===== src/rtl/frame_stream_harness.sv =====
// frame_stream_harness
//   Frame traffic generator and checker for FIFO-wrapped pixel pipelines.
//   The source side pushes one generated frame (ramp, constant or LFSR pattern)
//   into the DUT input FIFO while honouring full. The sink side drains the DUT
//   output FIFO (first-word-fall-through), counts pixels and RUN cycles, and
//   folds every consumed word into a rotate-xor checksum.
//
//   Optional build macro: STREAM_THROTTLE_EN
//     When defined, a free-running 16-bit LFSR gates both strobes to roughly
//     75% duty so the DUT sees bursty traffic and backpressure.
//     When undefined, the strobes depend only on state, counts, full and empty.
//
//   Parameter limits: IMG_WIDTH, IMG_HEIGHT >= 1,
//   CHANNELS*CH_WIDTH <= 32, OUT_CHANNELS*CH_WIDTH <= 32.

`timescale 1ns/1ps

module frame_stream_harness #(
    parameter int IMG_WIDTH    = 720,
    parameter int IMG_HEIGHT   = 540,
    parameter int CHANNELS     = 3,
    parameter int CH_WIDTH     = 8,
    parameter int OUT_CHANNELS = 1
) (
    input  logic                             clock,
    input  logic                             reset,
    input  logic                             start,
    input  logic [1:0]                       mode,
    input  logic [31:0]                      seed,
    output logic [CHANNELS*CH_WIDTH-1:0]     src_din,
    output logic                             src_wr_en,
    input  logic                             src_full,
    input  logic [OUT_CHANNELS*CH_WIDTH-1:0] snk_dout,
    input  logic                             snk_empty,
    output logic                             snk_rd_en,
    output logic                             busy,
    output logic                             done,
    output logic                             overrun,
    output logic [31:0]                      cycle_count,
    output logic [31:0]                      checksum
);

    localparam int          DIN_W      = CHANNELS * CH_WIDTH;
    localparam logic [31:0] PIX_TOTAL  = 32'(IMG_WIDTH * IMG_HEIGHT);
    localparam logic [31:0] LFSR_TAPS  = 32'h8020_0003;
    localparam logic [31:0] RAMP_STEP  = 32'(CHANNELS);
    localparam logic [1:0]  MODE_CONST = 2'd1;
    localparam logic [1:0]  MODE_LFSR  = 2'd2;

    typedef enum logic [1:0] {
        ST_IDLE = 2'd0,
        ST_RUN  = 2'd1,
        ST_DONE = 2'd2
    } state_t;

    state_t      state;
    state_t      state_next;
    logic        start_ok;

    logic [31:0] src_cnt;
    logic [31:0] snk_cnt;
    logic [31:0] pat_reg;
    logic [31:0] pat_next;
    logic [1:0]  mode_reg;

    logic        src_open;
    logic        snk_open;
    logic        frame_complete;
    logic        src_gate;
    logic        snk_gate;

    assign src_open       = (src_cnt < PIX_TOTAL);
    assign snk_open       = (snk_cnt < PIX_TOTAL);
    assign frame_complete = (src_cnt == PIX_TOTAL) && (snk_cnt == PIX_TOTAL);

`ifdef STREAM_THROTTLE_EN
    logic [15:0] thr_lfsr;

    // Free-running Fibonacci LFSR (x^16+x^14+x^13+x^11+1) that throttles both sides.
    always_ff @(posedge clock or posedge reset) begin
        if (reset) begin
            thr_lfsr <= 16'hACE1;
        end else begin
            thr_lfsr <= {thr_lfsr[0] ^ thr_lfsr[2] ^ thr_lfsr[3] ^ thr_lfsr[5], thr_lfsr[15:1]};
        end
    end

    assign src_gate = (thr_lfsr[1:0] != 2'b00);
    assign snk_gate = (thr_lfsr[3:2] != 2'b00);
`else
    assign src_gate = 1'b1;
    assign snk_gate = 1'b1;
`endif

    assign busy      = (state == ST_RUN);
    assign done      = (state == ST_DONE);
    assign src_wr_en = busy & src_open & ~src_full & src_gate;
    assign snk_rd_en = busy & snk_open & ~snk_empty & snk_gate;

    // State register; reset drops straight back to IDLE even mid-frame.
    always_ff @(posedge clock or posedge reset) begin
        if (reset) begin
            state <= ST_IDLE;
        end else begin
            state <= state_next;
        end
    end

    // Next-state logic; start is only honoured from IDLE or DONE.
    always_comb begin
        state_next = state;
        start_ok   = 1'b0;
        case (state)
            ST_IDLE: begin
                if (start) begin
                    start_ok   = 1'b1;
                    state_next = ST_RUN;
                end
            end
            ST_RUN: begin
                if (frame_complete) begin
                    state_next = ST_DONE;
                end
            end
            ST_DONE: begin
                if (start) begin
                    start_ok   = 1'b1;
                    state_next = ST_RUN;
                end
            end
            default: begin
                state_next = ST_IDLE;
            end
        endcase
    end

    // Pattern advance for one accepted write, selected by the latched mode.
    always_comb begin
        pat_next = pat_reg;
        case (mode_reg)
            MODE_CONST: pat_next = pat_reg;
            MODE_LFSR:  pat_next = {1'b0, pat_reg[31:1]} ^ (pat_reg[0] ? LFSR_TAPS : 32'h0);
            default:    pat_next = pat_reg + RAMP_STEP;
        endcase
    end

    // Source word: ramp expands the base into per-channel values, the others show the register.
    always_comb begin
        src_din = '0;
        if (busy) begin
            case (mode_reg)
                MODE_CONST, MODE_LFSR: begin
                    src_din = pat_reg[DIN_W-1:0];
                end
                default: begin
                    for (int c = 0; c < CHANNELS; c++) begin
                        src_din[c*CH_WIDTH +: CH_WIDTH] = pat_reg[CH_WIDTH-1:0] + CH_WIDTH'(c);
                    end
                end
            endcase
        end
    end

    // Pattern register: loaded from mode/seed on an accepted start, stepped on every write.
    always_ff @(posedge clock or posedge reset) begin
        if (reset) begin
            pat_reg  <= '0;
            mode_reg <= '0;
        end else if (start_ok) begin
            mode_reg <= mode;
            case (mode)
                MODE_CONST: pat_reg <= seed;
                MODE_LFSR:  pat_reg <= (seed == 32'h0) ? 32'h1 : seed;
                default:    pat_reg <= '0;
            endcase
        end else if (src_wr_en) begin
            pat_reg <= pat_next;
        end
    end

    // Source and sink pixel counters, cleared by an accepted start.
    always_ff @(posedge clock or posedge reset) begin
        if (reset) begin
            src_cnt <= '0;
            snk_cnt <= '0;
        end else if (start_ok) begin
            src_cnt <= '0;
            snk_cnt <= '0;
        end else begin
            if (src_wr_en) begin
                src_cnt <= src_cnt + 32'd1;
            end
            if (snk_rd_en) begin
                snk_cnt <= snk_cnt + 32'd1;
            end
        end
    end

    // RUN cycle counter, saturating at all-ones.
    always_ff @(posedge clock or posedge reset) begin
        if (reset) begin
            cycle_count <= '0;
        end else if (start_ok) begin
            cycle_count <= '0;
        end else if (busy && (cycle_count != 32'hFFFF_FFFF)) begin
            cycle_count <= cycle_count + 32'd1;
        end
    end

    // Rotate-left-by-one then xor in each consumed sink word.
    always_ff @(posedge clock or posedge reset) begin
        if (reset) begin
            checksum <= '0;
        end else if (start_ok) begin
            checksum <= '0;
        end else if (snk_rd_en) begin
            checksum <= {checksum[30:0], checksum[31]} ^ 32'(snk_dout);
        end
    end

    // Sticky flag for output data that shows up after the frame has finished.
    always_ff @(posedge clock or posedge reset) begin
        if (reset) begin
            overrun <= 1'b0;
        end else if (start_ok) begin
            overrun <= 1'b0;
        end else if (done && !snk_empty) begin
            overrun <= 1'b1;
        end
    end

endmodule


===== config.mk =====
export PLATFORM = ihp-sg13g2
export DESIGN_NAME = frame_stream_harness
export DESIGN_NICKNAME = d
export VERILOG_FILES = /design/src/rtl/frame_stream_harness.sv
export SDC_FILE = /design/constraint.sdc
export NUM_CORES = 1
export LEC_CHECK = 0
export ABC_AREA = 1
export ABC_CLOCK_PERIOD_IN_PS = 4300
export BUFFER_PORTS_ARGS = -buffer_cell sg13g2_buf_2
export CAP_MARGIN = 20
export CELL_PAD_IN_SITES_DETAIL_PLACEMENT = 1
export CELL_PAD_IN_SITES_GLOBAL_PLACEMENT = 2
export CORE_AREA = 25 25 248 251
export DETAILED_ROUTE_END_ITERATION = 12
export DIE_AREA = 0 0 273 276
export PLACE_DENSITY_LB_ADDON = 0.3
export SLEW_MARGIN = 20
export SYNTH_ARGS = -nofsm -noshare
export SYNTH_HDL_FRONTEND = slang
export SYNTH_SLANG_ARGS = --single-unit
export TNS_END_PERCENT = 20

===== constraint.sdc =====
create_clock -name clock -period 4.3 [get_ports clock]
set_input_delay 1.075 -clock clock [delete_from_list [all_inputs] [get_ports clock]]
set_output_delay 1.075 -clock clock [all_outputs]
set_load 0.02 [all_outputs]

# Word-level counts from Yosys, hierarchy flattened
# Cells that the tools add are included.
dict set report totals {
  regBits 165
  input_bits 47
  out_inout_bits 93
  wordCells 73
}
dict set report classes {
  n_addsub 6
  magnitude_cmp 2
  eq_ne 12
  mux 23
  bitwise 8
  n_reduce_logical 14
}
# op n
set ops {}
lappend ops {{2-to-1 mux 32 bit} 12}
lappend ops {{one-hot mux 32 bit (2 select lines)} 2}
lappend ops {{adder 32 x 1 -> 32 bit, second input constant} 3}
lappend ops {{equality test 32 x 19 -> 1 bit, second input constant} 2}
lappend ops {{< comparator 32 x 19 -> 1 bit, second input constant} 2}
lappend ops {{2-to-1 mux 24 bit} 2}
lappend ops {{adder 32 x 2 -> 32 bit, second input constant} 1}
lappend ops {{zero test 32 bit} 1}
lappend ops {{inequality test 32 bit, second input constant} 1}
lappend ops {{XOR 31 x 32 -> 32 bit} 1}
lappend ops {{XOR 32 x 8 -> 32 bit} 1}
lappend ops {{adder 8 x 1 -> 8 bit, second input constant} 1}
lappend ops {{adder 8 x 2 -> 8 bit, second input constant} 1}
lappend ops {{nonzero test 2 bit} 4}
lappend ops {{equality test 2 x 1 -> 1 bit, second input constant} 3}
lappend ops {{equality test 2 bit, second input constant} 3}
lappend ops {{bitwise AND 1 bit} 4}
lappend ops {{2-to-1 mux 1 bit} 4}
lappend ops {{2-to-1 mux 2 bit} 2}
lappend ops {{inequality test 2 x 1 -> 1 bit, second input constant} 2}
lappend ops {{one-hot mux 2 bit (2 select lines)} 1}
lappend ops {{AND reduction 2 bit} 2}
lappend ops {{OR reduction 2 bit} 2}
lappend ops {{logical AND 1 bit} 3}
lappend ops {{4 further kinds} 5}

# Longest topological paths before layout
# Gate-level depths: netlist of run 1.
dict set report depth {
  ltp_word 5
  ltp_mapped 24
}

# Worst setup path after synthesis of run 1
# OpenSTA, ideal clock, no wires.
dict set report synth_path {
  path_type {input to register}
  from {input port src_full}
  to {register src_cnt[17]}
  setup_ns 0.118
  arrival_time_ns 2.926
  path_slack_ns 1.256
  stages 21
  cell_sequence {nor3_1 inv_1 nor3_1 nand2_1 nor2b_1 nand2_1 nor2_1 nand2_1 nor2_1 nand2_1 nor2b_1 nand3_1 nor2_1 nand2_1 nor2_1 nand2_1 inv_1 and3_1 and2_1 nand2b_1 and3_1}
}
dict set report synth_between {
  elab_chain_len 3
}
# item line
set synth_rtl {}
lappend synth_rtl {{start: declaration} 32} ;# input logic src_full,
lappend synth_rtl {{NOT 1 bit} 97} ;# assign src_wr_en = busy & src_open & ~src_full & src_gate;
lappend synth_rtl {{bitwise AND 1 bit} 97}
lappend synth_rtl {{nonzero test 2 bit (no source line)} --}
lappend synth_rtl {{end signal: assignment} 191} ;# src_cnt <= src_cnt + 32'd1;
lappend synth_rtl {{end: declaration} 60} ;# logic [31:0] src_cnt;
# Every way passes these cells.
# A chain may end at the register's enable or synchronous reset.

# Final worst setup path of run 1
dict set report layout_path {
  from {register cycle_count[0]}
  to {register cycle_count[20]}
}
dict set report layout_between {
  elab_chain_len 3
  word_cells_on_any_way 6
}
# item line
set layout_rtl {}
lappend layout_rtl {{start: declaration} 39} ;# output logic [31:0] cycle_count,
lappend layout_rtl {{start signal: assignment} 206} ;# cycle_count <= cycle_count + 32'd1;
lappend layout_rtl {{adder 32 x 1 -> 32 bit / inequality test 32 bit (equally long branches)} {206, 205}}
lappend layout_rtl {{2-to-1 mux 32 bit / logical AND 1 bit (equally long branches)} 205} ;# end else if (busy && (cycle_count != 32'hFFFF_FFFF)) begin
lappend layout_rtl {{2-to-1 mux 32 bit / nonzero test 2 bit (equally long branches)} --}
# Parallel ways exist; a longest one is shown, timed or not. The select of a mux whose other input is x is not followed.

==> results.json, run 1 <==
{
  "outcome": "finished with violations",
  "violations": "fanout limit",
  "syn_nets": 1149,
  "finalSetupTns_ps": 0,
  "cts_buffers": 49,
  "wl_mm": 39.44,
  "hold_violations": 0,
  "taps": 0,
  "power.share.clock_pct": 25.6,
  "drive_above_1_share_pct": 15.69,
  "ys_top_cells_by_area": "dfrbpq_1, nand2_1, a21oi_1",
  "relSlewSlack_pct": 84.87,
  "ios": 140,
  "ys.flop_type": "dfrbpq_1",
  "seqCellArea_um2": 8083,
  "ys_warn_count": 1,
  "reg2reg_to": "cycle_count[20]$_DFFE_PP0P_",
  "fp.dieW_um": 273,
  "r2r-start": "cycle_count[0]$_DFFE_PP0P_",
  "firstDrtPassIters": 4,
  "antenna_found_initial": 0,
  "switching_share_pct": 30.24,
  "grt_pass1_vias": 8842,
  "overflow": 0,
  "max_freq_mhz": 274.0,
  "p_sw_w": 0.001928,
  "p_int_w": 0.004446,
  "crit_path_start": "cycle_count[0]$_DFFE_PP0P_",
  "nets": 1370,
  "cts_tree": "built",
  "critPathKind": "reg -> reg",
  "grt_pass1_wl_mm": 60.80,
  "num_rows": 59,
  "cp-end-kind": "flip-flop",
  "yosysUniqueCellTypes": 29,
  "crit_fanout": 8,
  "postCtsSetupRepairBufs": 0,
  "clock-sinks": 165,
  "worstMarginPinSlew_ps": 379.4,
  "portBuffers": 139,
  "area_growth_pct": 18.57,
  "yosysTopAreaCellShare_pct": 50.07,
  "avgSynthCellArea_um2": 14.65,
  "synthCells": 1102,
  "grt_use_total_pct": 6.900,
  "r2r_setup_slack_ps": 650,
  "hp-class": "reg -> reg",
  "cp.required_ps": 4560,
  "root_buffer": "buf_8",
  "power.combinational.fraction_pct": 28.3,
  "drv_fanout": 1,
  "drv_cap": 0,
  "synth_area_leader_cell": "dfrbpq_1",
  "ys_seq_area_share_pct": 50.07,
  "hpwl_mm": 31.07,
  "r2r.worst_path.cells": 22,
  "final_util_pct": 38.63,
  "arrival_ps": 3910,
  "pwr-share-seq_pct": 46.1,
  "post-route-min-period_ps": 3650,
  "wire_per_inst_um": 29.74,
  "remaining_drc_errors": 0,
  "ant_nets": 0,
  "crit_path_end": "cycle_count[20]$_DFFE_PP0P_",
  "start_util_pct": 32.58,
  "power_density_nw_per_um2": 333.1,
  "fin_cells": 1326,
  "ctsHtreeMaxLevel": 5,
  "dp.cells": 1272,
  "coreArea_um2": 49560,
  "fill_cells": 3544,
  "p_leak_nw": 1885,
  "hold_buffers": 0,
  "final_max_slew_viol_count": 0,
  "die_area_um2": 75350,
  "syn-cell-area_um2": 16150,
  "clock_path_buffers": 3,
  "synth_common_cells": "dfrbpq_1, nand2_1, inv_1, a21oi_1, nor2_1",
  "vias": 8052,
  "grt_start_max_net_pins": 17,
  "ir_worst_vdd_mv": 14.07,
  "path_clk_slew_ps": 30,
  "setup_viol": 0,
  "synth-seq-cells": 165,
  "ctsResizeCount": 0,
  "min_from": "src_cnt[30]$_DFFE_PP0P_",
  "vias_per_cell": 6.072,
  "clock_latency_ps": 380,
  "fin_skew_ps": 12.41,
  "rsz0062_at_grt": "no",
  "fin_crit_sh_pct": 84.89,
  "diodes": 0,
  "multi_input_area_um2": 6904,
  "yosysMostFrequentCell": "dfrbpq_1",
  "start_kind": "flip-flop",
  "fp.dieH_um": 276,
  "drt_iter0_drc": 236,
  "place_congestion": 0.5185
}
==> cells in the final DEF, fill, tap and decap left out, types with 7 or more instances in the layout <==
cell type	instances
dfrbpq_1	165
nand2_1	150
buf_2	140
inv_1	125
a21oi_1	119
buf_1	97
nor2_1	96
o21ai_1	74
nand3_1	52
nor3_1	46
nand4_1	33
buf_8	33
xnor2_1	30
nor2b_1	28
a22oi_1	28
nor4_1	23
buf_16	16
xor2_1	11
nand2b_1	11
nor3_2	8
a21o_1	8
and3_1	8
and2_1	7
==> layer usage <==
metal	wire [um]	part of all wire, %	track usage (%)	vias up
Metal1	-	-	-	4272
Metal2	20850	53	16.42	3739
Metal3	18350	47	11.61	41
Metal4	247	0.63	0	0
Metal5	0	0	0	-
==> final cells by class <==
cell class	instances	share of cell area, %
timing repair buffer	237	10.31
inverter	120	3.412
clock buffer	49	7.856
sequential	165	42.22
multi-input combinational	750	36.06
clock inverter	5	0.1422
==> worst min-delay path by stage <==
stage	endpoint	slack, ps	depth (start not counted)
global route	snk_cnt[23]$_DFFE_PP0P_	280	1
CTS	src_cnt[21]$_DFFE_PP0P_	280	1
finish	src_cnt[30]$_DFFE_PP0P_	270	1
detailed placement	snk_cnt[28]$_DFFE_PP0P_	270	1
floorplan	snk_cnt[24]$_DFFE_PP0P_	250	2
global placement	snk_cnt[22]$_DFFE_PP0P_	260	2
==> power by group through the flow <==
stage | sequential, W | clock, W | combinational, W
after floorplan | 0.00298 | 0 | 0.00109
after global placement | 0.00296 | 0 | 0.00183
after detailed placement | 0.00296 | 0 | 0.00184
after CTS | 0.00294 | 0.00165 | 0.00184
after global routing | 0.00299 | 0.00172 | 0.00203
final | 0.00294 | 0.00163 | 0.00181
==> metrics by stage <==
stage	total power, W	worst slack, ps	hold WS [ps]	area (um2)
final	0.006377	649.7	273.6	19150
after global routing	0.006748	239.6	283.0	19150
after CTS	0.006439	629.7	276.7	19150
after detailed placement	0.004797	648.3	268.8	17610
after global placement	0.004785	925.6	264.4	17610
after floorplan	0.004073	210.7	253.7	16150
==> critical path: stages (launching register included) <==
cell and delay (ps):
dfrbpq_1 240, nand3_1 200, nor2b_2 100, nand2_2 90, nor2b_2 80, nand3_1 170, nor2b_2 110, nand4_1 270
nor3_2 220, nand4_1 150, nor4_1 250, nand4_1 140, nor3_1 110, nand3_1 90, nor2_1 110, nand3_1 280
nand2_1 200, buf_1 170, buf_1 180, inv_1 80, buf_1 170, nand2_1 60, nand2_1 50
==> logic make-up after synthesis <==
logic type             count (synthesis)  synth area share [%]
AO/OA/AOI/OAI                        233                 13.71
XOR/XNOR                              41                 3.686
buffers and inverters                187                 7.181
flip-flops                           165                 50.07
AND/OR/NAND/NOR                      476                 25.35
No activity file was read; power rests on OpenSTA's default activity.
==> run 2, diff against run 1 <==
--- a/config.mk
+++ b/config.mk
@@ -5,15 +5,15 @@
 export SDC_FILE = /design/constraint.sdc
 export NUM_CORES = 1
 export LEC_CHECK = 0
-export ABC_AREA = 1
-export ABC_CLOCK_PERIOD_IN_PS = 4300
+export ABC_AREA = 0
+export ABC_CLOCK_PERIOD_IN_PS = 3700
 export BUFFER_PORTS_ARGS = -buffer_cell sg13g2_buf_2
 export CAP_MARGIN = 20
 export CELL_PAD_IN_SITES_DETAIL_PLACEMENT = 1
 export CELL_PAD_IN_SITES_GLOBAL_PLACEMENT = 2
-export CORE_AREA = 25 25 248 251
+export CORE_AREA = 25 25 238 241
 export DETAILED_ROUTE_END_ITERATION = 12
-export DIE_AREA = 0 0 273 276
+export DIE_AREA = 0 0 263 266
 export PLACE_DENSITY_LB_ADDON = 0.3
 export SLEW_MARGIN = 20
 export SYNTH_ARGS = -nofsm -noshare
==> constraint.sdc (replaced) <==
create_clock -name clock -period 3.7 [get_ports clock]
set_input_delay 0.925 -clock clock [delete_from_list [all_inputs] [get_ports clock]]
set_output_delay 0.925 -clock clock [all_outputs]
set_load 0.02 [all_outputs]
==> results.json, run 2 <==
{
  "outcome": "finished with violations",
  "violations": "fanout limit",
  "pwr-share-seq_pct": 47.1,
  "synth-seq-cells": 165,
  "hp-class": "reg -> reg",
  "path_buf_inv": 2,
  "coreArea_um2": 44910,
  "overflow": 0,
  "fp.dieW_um": 263,
  "clock-sinks": 165,
  "setup_viol": 0,
  "critPathKind": "in -> out",
  "wire_per_inst_um": 31.78,
  "antenna_found_initial": 0,
  "ios": 140,
  "drv_fanout": 1,
  "postCtsSetupRepairBufs": 0,
  "fin_crit_sh_pct": 73.74,
  "grt_use_total_pct": 7.694,
  "worstMarginPinSlew_ps": 429.3,
  "area_growth_pct": 15.60,
  "vias": 8278,
  "avgSynthCellArea_um2": 15.73,
  "max_freq_mhz": 366.5,
  "grt_start_max_net_pins": 17,
  "remaining_drc_errors": 0,
  "power.share.clock_pct": 27.9,
  "diodes": 0,
  "p_leak_nw": 1572,
  "fill_cells": 3124,
  "ys_warn_count": 1,
  "ys.flop_type": "dfrbpq_1",
  "yosysUniqueCellTypes": 35,
  "critical_path.max_stage_delay_ps": 340,
  "hold_path_depth": 1,
  "p_sw_w": 0.001972,
  "relSlewSlack_pct": 82.88,
  "crit_chain": "buf_2, a21oi_1, nand2_1, nor3_1, and2_1, buf_2",
  "muxShareOfSynthArea_pct": 1.175,
  "synthCells": 1080,
  "grt_pass1_vias": 8873,
  "stdcell_area_um2": 19630,
  "num_rows": 56,
  "ctsHtreeMaxLevel": 5,
  "final_max_slew_viol_count": 0,
  "place_congestion": 0.5321,
  "start_util_pct": 37.82,
  "start_kind": "input pin",
  "hold_violations": 0,
  "portBuffers": 139,
  "yosysMostFrequentCell": "dfrbpq_1",
  "placed_area_um2": 18100,
  "ys_seq_area_share_pct": 47.59,
  "clock_path_buffers": 3,
  "power.combinational.fraction_pct": 25.0,
  "vias_per_cell": 6.417,
  "drt_iter0_drc": 378,
  "reg2reg_to": "pat_reg[11]$_DFFE_PP0P_",
  "grt_pass1_wl_mm": 62.65,
  "r2r.worst_path.cells": 10,
  "crit_fanout": 7,
  "cts_tree": "built",
  "min_from": "snk_cnt[30]$_DFFE_PP0P_",
  "synth_comb_area_leader": "simple AND/OR/NAND/NOR gates",
  "ant_nets": 0,
  "synth_common_cells": "dfrbpq_1, nor2_1, nand2_1, o21ai_1, a21oi_1",
  "dp.cells": 1236,
  "ctsResizeCount": 0,
  "cp-end-kind": "output port",
  "seqCellArea_um2": 8083,
  "multi_input_area_um2": 7695,
  "synth_area_leader_cell": "dfrbpq_1",
  "p_int_w": 0.004850,
  "final_common_cell": "dfrbpq_1",
  "yosysTopAreaCellShare_pct": 47.59,
  "drive_above_1_share_pct": 16.12,
  "clock_latency_ps": 370,
  "cp_slowest_cell": "nor3_1",
  "root_buffer": "buf_8",
  "rsz0062_at_grt": "no",
  "power_density_nw_per_um2": 347.5,
  "die_area_um2": 69960,
  "cp.required_ps": 2770,
  "finalSetupTns_ps": 0,
  "fp.dieH_um": 266,
  "r2r_setup_slack_ps": 1550,
  "hold_buffers": 0,
  "r2r-start": "src_cnt[13]$_DFFE_PP0P_",
  "ys_top_cells_by_area": "dfrbpq_1, nor2_1, nand2_1",
  "firstDrtPassIters": 4,
  "fin_skew_ps": 9.298,
  "worst_path_most_repeated_cell": "buf_2",
  "arrival_ps": 1800,
  "final_util_pct": 43.72,
  "synth_xor_area_share_pct": 5.897,
  "cts_buffers": 49,
  "final_cell_mix": "dfrbpq_1, buf_2, nor2_1",
  "holdPathEnd": "snk_cnt[30]$_DFFE_PP0P_",
  "hpwl_mm": 31.93,
  "taps": 0,
  "crit_family": "simple AND/OR/NAND/NOR gates",
  "nets": 1334,
  "wl_mm": 40.99,
  "ir_worst_vdd_mv": 3.548,
  "drv_cap": 0,
  "switching_share_pct": 28.91,
  "yosys.area_share.simple_pct": 27.40,
  "fin_cells": 1290,
  "post-route-min-period_ps": 2728,
  "syn-cell-area_um2": 16980,
  "syn_nets": 1127,
  "synth_compound_area_share_pct": 10.83,
  "path_clk_slew_ps": 20
}
==> run 2: layout make-up <==
class,instances,share of cell area (%)
Sequential cell,165,41.17
Clock inverter,5,0.1386
Clock buffer,49,7.661
Timing Repair Buffer,253,10.65
Multi-Input combinational cell,778,39.19
Inverter,40,1.192
==> run 2: cells by family (layout without fill, tap and decap cells) <==
group                     after synthesis  in the layout
and+or+nand+nor                       514            514
AOI/OAI and AO/OA                     184            184
DFF                                   165            165
buffers and inverters                 137            347
xor gates and xnor gates               69             69
muxes                                  11             11
==> run 2: per-layer routing <==
| layer | global-route usage, % | up-vias | wire length (um) |
|---|---|---|---|
| Metal5 | 0 | - | 18 |
| Metal4 | 0 | 8 | 486 |
| Metal3 | 12.28 | 88 | 18390 |
| Metal2 | 19.26 | 3892 | 22100 |
| Metal1 | - | 4290 | - |
==> run 2: worst max path at each step <==
stage | startpoint | to | slack (ps) | cells past startpoint
global placement | src_full | src_wr_en | 1000 | 6
finish | src_full | src_wr_en | 970 | 6
global route | state[0]$_DFFE_PP0P_ | src_wr_en | 870 | 6
detailed placement | src_full | src_wr_en | 970 | 6
CTS | src_full | src_wr_en | 970 | 6
floorplan | reset | checksum[0]$_DFFE_PP0P_ | 1140 | 1
==> run 2: power groups by stage <==
stage | sequential (W) | combinational, W | clock, W
after global placement | 0.00323 | 0.00170 | 0
after detailed placement | 0.00324 | 0.00172 | 0
final | 0.00321 | 0.00171 | 0.00190
after CTS | 0.00322 | 0.00173 | 0.00192
after global routing | 0.00326 | 0.00190 | 0.00200
after floorplan | 0.00315 | 0.00122 | 0
==> run 2: metrics by stage <==
step,hold slack [ps],total power [W],setup slack (ps)
after floorplan,254.1,0.004363,1138
after global placement,263.7,0.004928,998.9
after detailed placement,264.9,0.004956,972.6
after CTS,274.0,0.006872,969.7
after global routing,279.5,0.007165,869.3
final,271.6,0.006824,971.8
